File: src/rtl/reg_read_port.sv
// reg_read_port: read side of the 16-bit register bank.
// It holds NREGS registers that are written through a load-style port.
// Read requests arrive on a valid/ready handshake. Each response is
// captured into a 2-entry buffer and returned in request order. All
// state updates on the falling edge of clk. rst_n is an asynchronous,
// active-low reset.
//
// Ports
//   clk        clock (falling edge active)
//   rst_n      async active-low reset
//   wr_en      write strobe, reg[wr_addr] <= wr_data
//   wr_addr    write address
//   wr_data    write data
//   req_valid  read request present
//   req_ready  request can be accepted (registered)
//   req_addr   register to read, sampled on accept
//   rsp_valid  rsp_data/rsp_addr hold a valid response (registered)
//   rsp_ready  consumer takes the response
//   rsp_data   oldest buffered read data
//   rsp_addr   address that produced rsp_data
module reg_read_port #(
  parameter int WIDTH = 16,
  parameter int NREGS = 8,
  parameter int AW    = 3
) (
  input  logic             clk,
  input  logic             rst_n,
  input  logic             wr_en,
  input  logic [AW-1:0]    wr_addr,
  input  logic [WIDTH-1:0] wr_data,
  input  logic             req_valid,
  output logic             req_ready,
  input  logic [AW-1:0]    req_addr,
  output logic             rsp_valid,
  input  logic             rsp_ready,
  output logic [WIDTH-1:0] rsp_data,
  output logic [AW-1:0]    rsp_addr
);

  typedef enum logic [1:0] {
    S_EMPTY = 2'd0,
    S_ONE   = 2'd1,
    S_FULL  = 2'd2
  } state_t;

  state_t           r_state;
  state_t           w_state_nxt;

  logic [WIDTH-1:0] r_regs [NREGS];

  // Head entry drives the outputs. The tail entry is used only when FULL.
  logic [WIDTH-1:0] r_head_data;
  logic [AW-1:0]    r_head_addr;
  logic [WIDTH-1:0] r_tail_data;
  logic [AW-1:0]    r_tail_addr;
  logic             r_req_ready;
  logic             r_rsp_valid;

  logic             w_accept;
  logic             w_drain;
  logic             w_ld_head;
  logic             w_ld_tail;
  logic             w_shift;
  logic [WIDTH-1:0] w_rd_data;

  assign w_accept = req_valid & r_req_ready;
  assign w_drain  = r_rsp_valid & rsp_ready;

  // A write and a read of the same address on the same edge return the
  // new data (write-first bypass).
  assign w_rd_data = (wr_en && (wr_addr == req_addr)) ? wr_data : r_regs[req_addr];

  always_comb begin
    w_state_nxt = r_state;
    w_ld_head   = 1'b0;
    w_ld_tail   = 1'b0;
    w_shift     = 1'b0;
    case (r_state)
      S_EMPTY: begin
        if (w_accept) begin
          w_state_nxt = S_ONE;
          w_ld_head   = 1'b1;
        end
      end
      S_ONE: begin
        if (w_accept && !w_drain) begin
          w_state_nxt = S_FULL;
          w_ld_tail   = 1'b1;
        end else if (w_drain && !w_accept) begin
          w_state_nxt = S_EMPTY;
        end else if (w_accept && w_drain) begin
          // The head leaves and the new response takes its place.
          w_ld_head   = 1'b1;
        end
      end
      S_FULL: begin
        // req_ready is low here, so only a drain can occur.
        if (w_drain) begin
          w_state_nxt = S_ONE;
          w_shift     = 1'b1;
        end
      end
      default: w_state_nxt = S_EMPTY;
    endcase
  end

  always_ff @(negedge clk or negedge rst_n) begin
    if (!rst_n) begin
      r_state     <= S_EMPTY;
      r_req_ready <= 1'b0;
      r_rsp_valid <= 1'b0;
    end else begin
      r_state     <= w_state_nxt;
      r_req_ready <= (w_state_nxt != S_FULL);
      r_rsp_valid <= (w_state_nxt != S_EMPTY);
    end
  end

  // The head holds its last value when the buffer empties.
  always_ff @(negedge clk or negedge rst_n) begin
    if (!rst_n) begin
      r_head_data <= '0;
      r_head_addr <= '0;
      r_tail_data <= '0;
      r_tail_addr <= '0;
    end else begin
      if (w_ld_head) begin
        r_head_data <= w_rd_data;
        r_head_addr <= req_addr;
      end else if (w_shift) begin
        r_head_data <= r_tail_data;
        r_head_addr <= r_tail_addr;
      end
      if (w_ld_tail) begin
        r_tail_data <= w_rd_data;
        r_tail_addr <= req_addr;
      end
    end
  end

  always_ff @(negedge clk or negedge rst_n) begin
    if (!rst_n) begin
      for (int unsigned i = 0; i < NREGS; i++) begin
        r_regs[i] <= '0;
      end
    end else if (wr_en) begin
      r_regs[wr_addr] <= wr_data;
    end
  end

  assign req_ready = r_req_ready;
  assign rsp_valid = r_rsp_valid;
  assign rsp_data  = r_head_data;
  assign rsp_addr  = r_head_addr;

endmodule
File: config.mk
export PLATFORM = asap7
export DESIGN_NAME = reg_read_port
export DESIGN_NICKNAME = d
export VERILOG_FILES = /design/src/rtl/reg_read_port.sv
export SDC_FILE = /design/constraint.sdc
export NUM_CORES = 1
export LEC_CHECK = 0
export ABC_CLOCK_PERIOD_IN_PS = 364
export BUFFER_PORTS_ARGS = -buffer_cell BUFx2_ASAP7_75t_R
export CAP_MARGIN = 5
export CORE_UTILIZATION = 45
export CORNER = WC
export CTS_BUF_LIST = BUFx4_ASAP7_75t_R BUFx8_ASAP7_75t_R BUFx16f_ASAP7_75t_R
export DETAILED_ROUTE_END_ITERATION = 16
export HOLD_SLACK_MARGIN = 5.0
export PLACE_DENSITY = 0.66
export SLEW_MARGIN = 20
export SYNTH_ARGS = -nofsm -noshare
export SYNTH_HDL_FRONTEND = slang
export SYNTH_SLANG_ARGS = --single-unit
File: constraint.sdc
# times in ps, capacitances in fF
create_clock -name clk -period 364 [get_ports clk]
set_input_delay 54.6 -clock clk [delete_from_list [all_inputs] [get_ports clk]]
set_output_delay 54.6 -clock clk [all_outputs]
set_load 2 [all_outputs]
-- Word-level counts from Yosys, hierarchy flattened
Index checks and enable logic that the tools add are counted.
- output and inout port bits: 21
- input port bits: 27
- bits in registers: 170
- word-level logic and storage cells: 61
- eq/ne operators: 4
- order comparisons: 3
- mux-type cells: 25
- reduce and logical (&&, ||, !) cells: 10
- bitwise gates (word level): 4
- operator list (kind ; number):
    $bwmux W128 ; 1
    $mux W16 ; 6
    $bmux W16 S3 ; 1
    $demux W16 S3 ; 1
    $ge A4 B4 Y1 const B ; 2
    $mux W1 ; 8
    $mux W2 ; 4
    $not A3 Y4 ; 2
    $mux W3 ; 2
    $pmux W2 S3 ; 1
    $logic_and A1 B1 Y1 ; 5
    $lt A4 B1 Y1 const B ; 1
    $reduce_bool A2 Y1 ; 2
    $eq A3 B3 Y1 ; 1
    $and A1 B1 Y1 ; 2
    $eq A2 B1 Y1 const B ; 1
    $eq A2 B2 Y1 const B ; 1
    $logic_not A1 Y1 ; 2
    $logic_not A2 Y1 ; 1
    $ne A2 B2 Y1 const B ; 1
    $pmux W1 S2 ; 1

-- Depth between registers and ports, before layout
Gate-level depths: netlist of run 1.
- depth after elaboration: 7
- mapped depth: 7
- gate-level depth less buffers: 5

==> results of run 1 <==
## critical path: stages (launching register included)
cell and delay [ps]:
DFFASRHQNx1 96, INVx2 23, BUFx6f 27
## synthesized netlist by cell type
master and count:
BUFx3 5, AO31x2 16, OR4x2 2, NAND2x1 158
BUFx6f 3, XNOR2x2 1, OA211x2 6, XNOR2x1 2
OR4x1 1, INVx1 49, AO21x1 71, AND3x1 15
OA21x2 147, NAND3x2 1, OR3x1 8, AO32x1 1
INVx2 2, BUFx2 48, AND2x4 3, AND2x2 83
OR2x2 2, AO221x2 4, DFFASRHQNx1 170, AND4x2 1
AOI22x1 32, NOR2x1 2, OAI21x1 2, AO221x1 9
TIEHIx1 1
## per-stage QoR
step	power, uW	util, %	setup WS [ps]	area [um^2]	setup TNS [ps]
2_1_floorplan	1170	-	-165	139	-14626
3_3_place_gp	1310	54.4	-207	153	-28892
3_5_place_dp	1310	54.4	-210	153	-29052
4_1_cts	1970	62.4	-191	176	-4838
5_1_grt	2090	63.3	-202	179	-5778
6_report	2010	63.3	-187	179	-5504
## registers in the layout (all words and copies together) (netlist names)
name and cells:
r_regs 128, r_tail_data 16, rsp_data 16, r_tail_addr 3
rsp_addr 3, r_state 2, req_ready 1, rsp_valid 1
## per-layer routing
| layer | part of all wire, % | wire [um] | GRT usage [%] |
|---|---|---|---|
| M3 | 48 | 1510 | 20.3 |
| M6 | 0 | 0 | 0 |
| M7 | 0 | 0 | 0 |
| M4 | 13 | 404 | 4.20 |
| M5 | 2.6 | 81 | 3.58 |
| M2 | 36 | 1140 | 24.8 |
## what timing repair did
action / CTS / global route
endpoints found under the setup margin: 187 / 73
setup buffers: 16 / 6
pin swaps: 25 / 7
gates cloned: 8 / 3
gates resized for setup: 114 / 27
## how the worst max path moves through the flow
stage	startpoint	cells after the start	endpoint	slack, ps
final	rsp_valid$_DFF_NN0_	2	rsp_valid	-187
after global routing	req_ready$_DFF_NN0_	2	req_ready	-202
after CTS	req_ready$_DFF_NN0_	2	req_ready	-191
after detailed placement	req_addr[1]	7	rsp_data[11]$_DFFE_NN0P_	-210
after global placement	req_addr[1]	7	rsp_data[13]$_DFFE_NN0P_	-207
after floorplan	req_addr[2]	7	rsp_data[1]$_DFFE_NN0P_	-165
## report_power, final
group | switching (uW) | total (uW) | internal [uW]
Combinational | 276 | 673 | 395
Clock | 333 | 675 | 342
Sequential | 77.0 | 659 | 582
Total | 686 | 2010 | 1320
## cell families (layout without fill, tap and decap cells)
| group | after synthesis | count (layout) | synth area share (%) |
|---|---|---|---|
| flip-flops | 170 | 170 | 50.0 |
| other | 1 | 170 | 0.0339 |
| XOR/XNOR | 3 | 3 | 0.396 |
| AO/OA/AOI/OAI | 288 | 288 | 25.3 |
| buffers and inverters | 107 | 464 | 5.15 |
| AND/OR/NAND/NOR | 276 | 280 | 19.1 |
## layout make-up
type	instances	area, um^2
sequential	170	64.4
clock inverter	185	11.2
multi-input combinational	571	60.7
fill	1424	104
clock buffer	17	5.23
timing repair buffer	212	23.3
inverter	50	2.62
tap	124	3.62
tie	170	7.44
==> impl_metrics.yaml, run 1 <==
synthesis:
  synthCells: 845
  synth-seq-cells: 170
  synth.distinct_cells: 29
  synth_top_area_share_pct: 50.0
  yosysTopAreaCell: "DFFASRHQNx1"
  synthTopCellsByArea: "DFFASRHQNx1, OA21x2, NAND2x1"
  synth.avg_cell_area_um2: 0.153
  yosysSeqAreaShare_pct: 50.0
  yosysWarnings: 1
  syn_area_um2: 129
job:
  maxCapViolCount: 0
placement:
  place_inst: 1265
  place_congestion: 0.584
  portBuffers: 47
  hpwl_um: 2010
setup_path:
  critical_path.endpoint_type: "primary output"
  r2r_end: "rsp_data[1]$_DFFE_NN0P_"
  r2r_start: "rsp_valid$_DFF_NN0_"
  r2r_cells: 8
  r2r_slack_ps: -41
  critical_path_required_ps: 309
  cp.arrival_ps: 497
  worstPathMaxFanout: 2
  startpoint_type: "flop"
  crit_type: "flop to primary output"
final_layout:
  final_cell_mix: "INVx1, DFFASRHQNx1, TIEHIx1, OA21x2, NAND2x1"
  drive_above_1_share_pct: 40.4
  final_cells: 1499
  final_common_cell: "INVx1"
  synthToLayoutAreaGrowth_pct: 38.5
  final_nets: 1389
  antenna_cells: 0
global_routing:
  grt_overflow_total: 0
  grt_max_degree: 30
  grt_pass1_wl_um: 4840
  grt_usage_pct: 10.7
  grt_pass1_vias: 9593
clock_network:
  clockBufferDepth: 2
  clk_pin_slew_ps: 14
  clockRootBuffer: "BUFx4"
  cts_sinks: 170
  cts_hold_buf: 0
  cts_inserted_buffers: 17
  clk_latency_ps: 171
  cts_tree: "built"
  ctsHtreeMaxLevel: 4
power:
  peakVddDrop_mv: 4.83
  p_per_area_nw_per_um2: 11200
  p_leak_uw: 1.91
sta:
  timing_hold_violations_final: 0
  rsz0062_at_grt: "true"
  relSlewSlack_pct: 50.4
  whs_ps: 75.4
  slew_viol_final: 0
  setup_viol: 88
  max_slew.worst_pin.slew_ps: 159
  setup_slack_ps: -187
  fin_skew_ps: 13.5
floorplanning:
  fp.dieH_um: 18.9
  start_util_pct: 45.7
  fp.dieArea_um2: 358
  rows: 62
  die_w_um: 18.9
  core_um2: 282
  io_pins: 48
drt:
  wirelength_um: 3130
  wl_per_cell_um: 2.09
  drc: 0
  ant_nets: 0
  viasPerCell: 6.82
  first_pass_iters: 4
  drt_iter0_markers: 170
  vias: 10223
hold_path:
  hp-class: "input port to async pin"
status:
  violations: "negative setup slack"
  outcome: "complete, but fails checks"
Power figures use the tool's default switching activity.
==> run 2, diff against run 1 <==
Settings changed: BUFFER_PORTS_ARGS -buffer_cell BUFx2_ASAP7_75t_R to -buffer_cell BUFx4_ASAP7_75t_R.
==> run 2 against run 1 <==
  * The run still ends with negative setup slack unresolved
  * First-iteration DRC count rose by 18%
  * Global-route usage fell by 0.14 points
  * Clock-buffer cell count did not move
  * Register-to-register slack improved by 20 ps
  * Cell area barely moved
  * Die area did not move
  * Power rose by 1.6%
  * Setup slack got worse by 5.5 ps
  * Sequential power barely moved
  * Routed wire length fell by 1.9%
  * Clock skew fell by 0.53 ps
  * Sequential share of layout area barely moved
==> impl_metrics.yaml, run 2 (synthesis results as in run 1) <==
status:
  outcome: "complete, but fails checks"
  violations: "negative setup slack"
final_layout:
  final_cells: 1492
  final_common_cell: "INVx1"
  regMostFlops: "r_regs"
  fillers: 1443
  largest_register_ffs: 128
  finalCoreUtilization_pct: 63.3
  antenna_cells: 0
  drive_above_1_share_pct: 39.9
  synthToLayoutAreaGrowth_pct: 38.6
  final_nets: 1382
  fin_area_um2: 179
  final_cell_mix: "INVx1, DFFASRHQNx1, TIEHIx1, OA21x2, NAND2x1"
clock_network:
  clockBufferDepth: 2
  cts_inserted_buffers: 17
  ctsHtreeMaxLevel: 4
  cts_sinks: 170
  cts_tree: "built"
  clockRootBuffer: "BUFx4"
  clk_latency_ps: 169
  clk_pin_slew_ps: 15
global_routing:
  grt_pass1_wl_um: 4860
  grt_max_degree: 38
  grt_overflow_total: 0
  grt_usage_pct: 10.6
  grt_pass1_vias: 9662
setup_path:
  critical_path.endpoint_type: "primary output"
  r2r_slack_ps: -21
  r2r_end: "r_tail_data[8]$_DFFE_NN0P_"
  startpoint_type: "flop"
  crit_type: "flop to primary output"
  worstPathMaxFanout: 2
  critical_path_required_ps: 309
  r2r_cells: 6
  cp.arrival_ps: 502
  timing.critical_path.from: "rsp_valid$_DFF_NN0_"
  r2r_start: "req_ready$_DFF_NN0_"
  critPathCapture: "rsp_valid"
floorplanning:
  io_pins: 48
  fp.dieH_um: 18.9
  start_util_pct: 45.7
  rows: 62
  core_um2: 282
  fp.dieArea_um2: 358
  die_w_um: 18.9
drt:
  ant_nets: 0
  wirelength_um: 3070
  viasPerCell: 6.79
  vias: 10128
  m3WireLength_um: 1520
  wl_per_cell_um: 2.06
  wl_m2_um: 1100
  drc: 0
  m4_wirelength_um: 394
  first_pass_iters: 4
  drt_iter0_markers: 201
  highest_layer: "M5"
power:
  p_per_area_nw_per_um2: 11400
  internal_power_uw: 1340
  switching_share_pct: 34.0
  power_uw: 2040
  clock_power_share_pct: 33.8
  combPwrFrac_pct: 33.8
  p_leak_uw: 1.93
  p_switching_uw: 694
  peakVddDrop_mv: 4.68
  seq_power_share_pct: 32.4
placement:
  place_inst: 1258
  place_congestion: 0.575
  portBuffers: 47
  place_area_um2: 154
  hpwl_um: 2000
sta:
  relSlewSlack_pct: 51.2
  fin_skew_ps: 13.0
  setup_slack_ps: -193
  slew_viol_final: 0
  rsz0062_at_grt: "true"
  setup_viol: 77
  timing_hold_violations_final: 0
  max_slew.worst_pin.slew_ps: 156
job:
  maxCapViolCount: 0
hold_path:
  hp-class: "input port to async pin"
[run 2: worst min-delay path by stage]
stage | to | slack [ps] | cells after the start
4_1_cts | r_regs[109]$_DFFE_NN0P_ | 69 | 1
2_1_floorplan | r_regs[0]$_DFFE_NN0P_ | 98 | 2
3_5_place_dp | r_regs[12]$_DFFE_NN0P_ | 101 | 2
3_3_place_gp | r_regs[102]$_DFFE_NN0P_ | 100 | 2
5_1_grt | r_state[0]$_DFF_NN0_ | 63 | 1
6_report | r_state[0]$_DFF_NN0_ | 72 | 1
[run 2: stage by stage]
step	setup TNS (ps)	hold WS (ps)	setup WS, ps
finish	-5123	72.0	-193
global route	-5269	63.4	-204
global placement	-29397	100	-209
floorplan	-14626	97.9	-165
detailed placement	-29666	101	-214
CTS	-5109	69.2	-195
[run 2: metal layers]
layer	vias up	GRT usage [%]
M1	3686	-
M2	5604	24.0
M3	738	20.4
M4	100	4.65
M5	0	3.12
M6	0	0
M7	-	0
[run 2: layout make-up]
class	instances	area (um^2)	share of cell area, %
well taps	124	3.62	2.02
clock buffers	17	5.23	2.93
repair buffers	208	24.1	13.5
flip-flops and latches	170	64.4	36.1
tie cells	170	7.44	4.16
inverters	50	2.67	1.49
clock inverters	185	11.4	6.36
multi-input cells	568	59.8	33.5
[run 2: what timing repair did]
action                                  CTS  global route
hold buffers                              0             0
endpoints found under the hold margin     0             0
endpoints found under the setup margin  189            69
resized for setup                       126            29
pin swaps                                26            12
cloned                                    5             3
setup buffers                            17            11
[run 2: power by group through the flow]
stage / clock network [uW] / logic (uW) / registers, uW
after floorplan: 80.9 / 439 / 652
after global placement: 80.9 / 584 / 659
after detailed placement: 80.9 / 588 / 660
after CTS: 692 / 666 / 658
after global routing: 733 / 722 / 667
final: 689 / 690 / 660
[run 2: critical path: stages (launching register included)]
cell and delay [ps]:
DFFASRHQNx1 97, INVx2 25, BUFx6f 28
==> run 3, diff against run 2 <==
Settings changed: ABC_CLOCK_PERIOD_IN_PS 364 to 550, PLACE_DENSITY 0.66 to not set.
Clock period 364 ps to 550 ps, I/O delays scaled along.
==> run 3 against run 2 <==
  * The flow still finishes with violations (negative setup slack)
  * Sequential share of layout area rose by 1.6 points
  * Global-route usage fell by 0.78 points
  * Clock-buffer cell count did not move
  * Utilization fell by 2.6 points
  * Die area did not move
  * Routed wire length fell by 8.0%
  * Critical path depth did not move
  * Sequential power fell by 34%
  * Register-to-register slack improved by 150 ps
  * Worst hold slack improved by 28 ps
  * Critical path type unchanged
  * Largest cell class unchanged
==> impl_metrics.yaml, run 3 (synthesis results as in run 1) <==
sta:
  setup_viol: 21
  timing_hold_violations_final: 0
  rsz0062_at_grt: "true"
  slew_viol_final: 0
  max_slew.worst_pin.slew_ps: 159
  fin_skew_ps: 13.7
  tns_ps: -2484
  relSlewSlack_pct: 50.2
  setup_slack_ps: -140
setup_path:
  critical_path.endpoint_type: "primary output"
  crit_type: "flop to primary output"
  cp_slowest_cell: "DFFASRHQNx1"
  critical_path_required_ps: 468
  r2r_cells: 8
  cp_top_family: "flip-flops"
  cp_cell_sequence: "INVx1, BUFx6f"
  cp.depth: 2
  r2r_end: "r_tail_data[4]$_DFFE_NN0P_"
  r2r_start: "rsp_valid$_DFF_NN0_"
  critPathCapture: "req_ready"
  cp.arrival_ps: 607
  startpoint_type: "flop"
  timing.critical_path.from: "req_ready$_DFF_NN0_"
  path_buf_inv: 2
  r2r_slack_ps: 125
  worstPathMaxFanout: 3
  slowest_delay_ps: 101
floorplanning:
  core_um2: 282
  start_util_pct: 45.7
  fp.dieArea_um2: 358
  fp.dieH_um: 18.9
  rows: 62
  die_w_um: 18.9
  io_pins: 48
clock_network:
  clockBufferDepth: 2
  ctsHtreeMaxLevel: 4
  cts_hold_buf: 0
  cts_tree: "built"
  clockRootBuffer: "BUFx4"
  cts_sinks: 170
  clk_latency_ps: 171
  clk_pin_slew_ps: 15
  cts_inserted_buffers: 17
global_routing:
  grt_max_degree: 43
  grt_usage_pct: 9.78
  grt_pass1_vias: 8996
  grt_pass1_wl_um: 4460
  grt_overflow_total: 0
final_layout:
  final_cells: 1451
  synthToLayoutAreaGrowth_pct: 32.9
  final_cell_mix: "INVx1, DFFASRHQNx1, TIEHIx1, NAND2x1, OA21x2"
  final_nets: 1341
  antenna_cells: 0
  largest_register_ffs: 128
  drive_above_1_share_pct: 36.9
  ff_latch_area_um2: 64.4
  multi_input_area_um2: 58.1
  fillers: 1605
  final_common_cell: "INVx1"
  finalCoreUtilization_pct: 60.7
  regMostFlops: "r_regs"
placement:
  place_congestion: 0.554
  place_inst: 1223
  hpwl_um: 1870
  portBuffers: 47
  post-place-ws_ps: -152
status:
  outcome: "complete, but fails checks"
  violations: "negative setup slack"
job:
  maxCapViolCount: 0
drt:
  wirelength_um: 2830
  drt_iter0_markers: 203
  m3WireLength_um: 1280
  wl_m2_um: 1150
  ant_nets: 0
  first_pass_iters: 4
  wl_per_cell_um: 1.95
  viasPerCell: 6.70
  m4_wirelength_um: 323
  drc: 0
  vias: 9718
power:
  p_per_area_nw_per_um2: 7580
  peakVddDrop_mv: 3.04
  p_leak_uw: 1.75
hold_path:
  hp-class: "flop to flop"
## run 3: changes by cell type in the layout (fill, tap and decap cells not counted), sizes merged
cell and delta:
INV -1, BUF -40, AND2 -1, CKINVDC +1
## run 3: repair_timing
| item | CTS | global route |
|---|---|---|
| setup endpoints to repair | 21 | 25 |
| setup buffers | 18 | 9 |
| resized for setup | 32 | 18 |
| pin swaps | 0 | 0 |
## run 3: cell type report
class	count	share of cell area, %
clock buffer	17	3.06
clock inverter	185	6.77
inverter	50	1.52
tie	170	4.34
timing repair buffer	168	10.6
sequential	170	37.6
tap	124	2.11
multi-input combinational	567	34.0
## run 3: worst min-delay path, stage by stage (launching register included)
cell and delay [ps]:
DFFASRHQNx1 81, NAND2x1 16, OA21x2 24
## run 3: worst min path at each step
stage	cells after the start	start	endpoint
2_1_floorplan	2	r_regs[0]$_DFFE_NN0P_	r_regs[0]$_DFFE_NN0P_
3_3_place_gp	2	r_regs[80]$_DFFE_NN0P_	r_regs[80]$_DFFE_NN0P_
3_5_place_dp	2	r_regs[67]$_DFFE_NN0P_	r_regs[67]$_DFFE_NN0P_
4_1_cts	2	r_regs[67]$_DFFE_NN0P_	r_regs[67]$_DFFE_NN0P_
5_1_grt	2	r_regs[4]$_DFFE_NN0P_	r_regs[4]$_DFFE_NN0P_
6_report	2	r_regs[4]$_DFFE_NN0P_	r_regs[4]$_DFFE_NN0P_
## run 3: metal layers
metal  GRT usage (%)  share of wire [%]  vias up
M4              4.04                 11      110
M1                 -                  -     3605
M6                 0                  0        0
M3              17.2                 45      629
M2              24.1                 41     5374
M7                 0                  0        -
M5              3.40                2.5        0
## run 3: power by group
group          switching, uW  total [uW]  internal, uW
registers               50.3         436           385
clock network            225         455           230
logic                    164         408           242
## run 3: per-stage QoR
stage	cell area, um^2	hold slack, ps	total power, uW
finish	171	100	1300
global route	171	103	1350
CTS	170	101	1290
detailed placement	151	100	856
global placement	151	100	854
floorplan	139	97.9	775
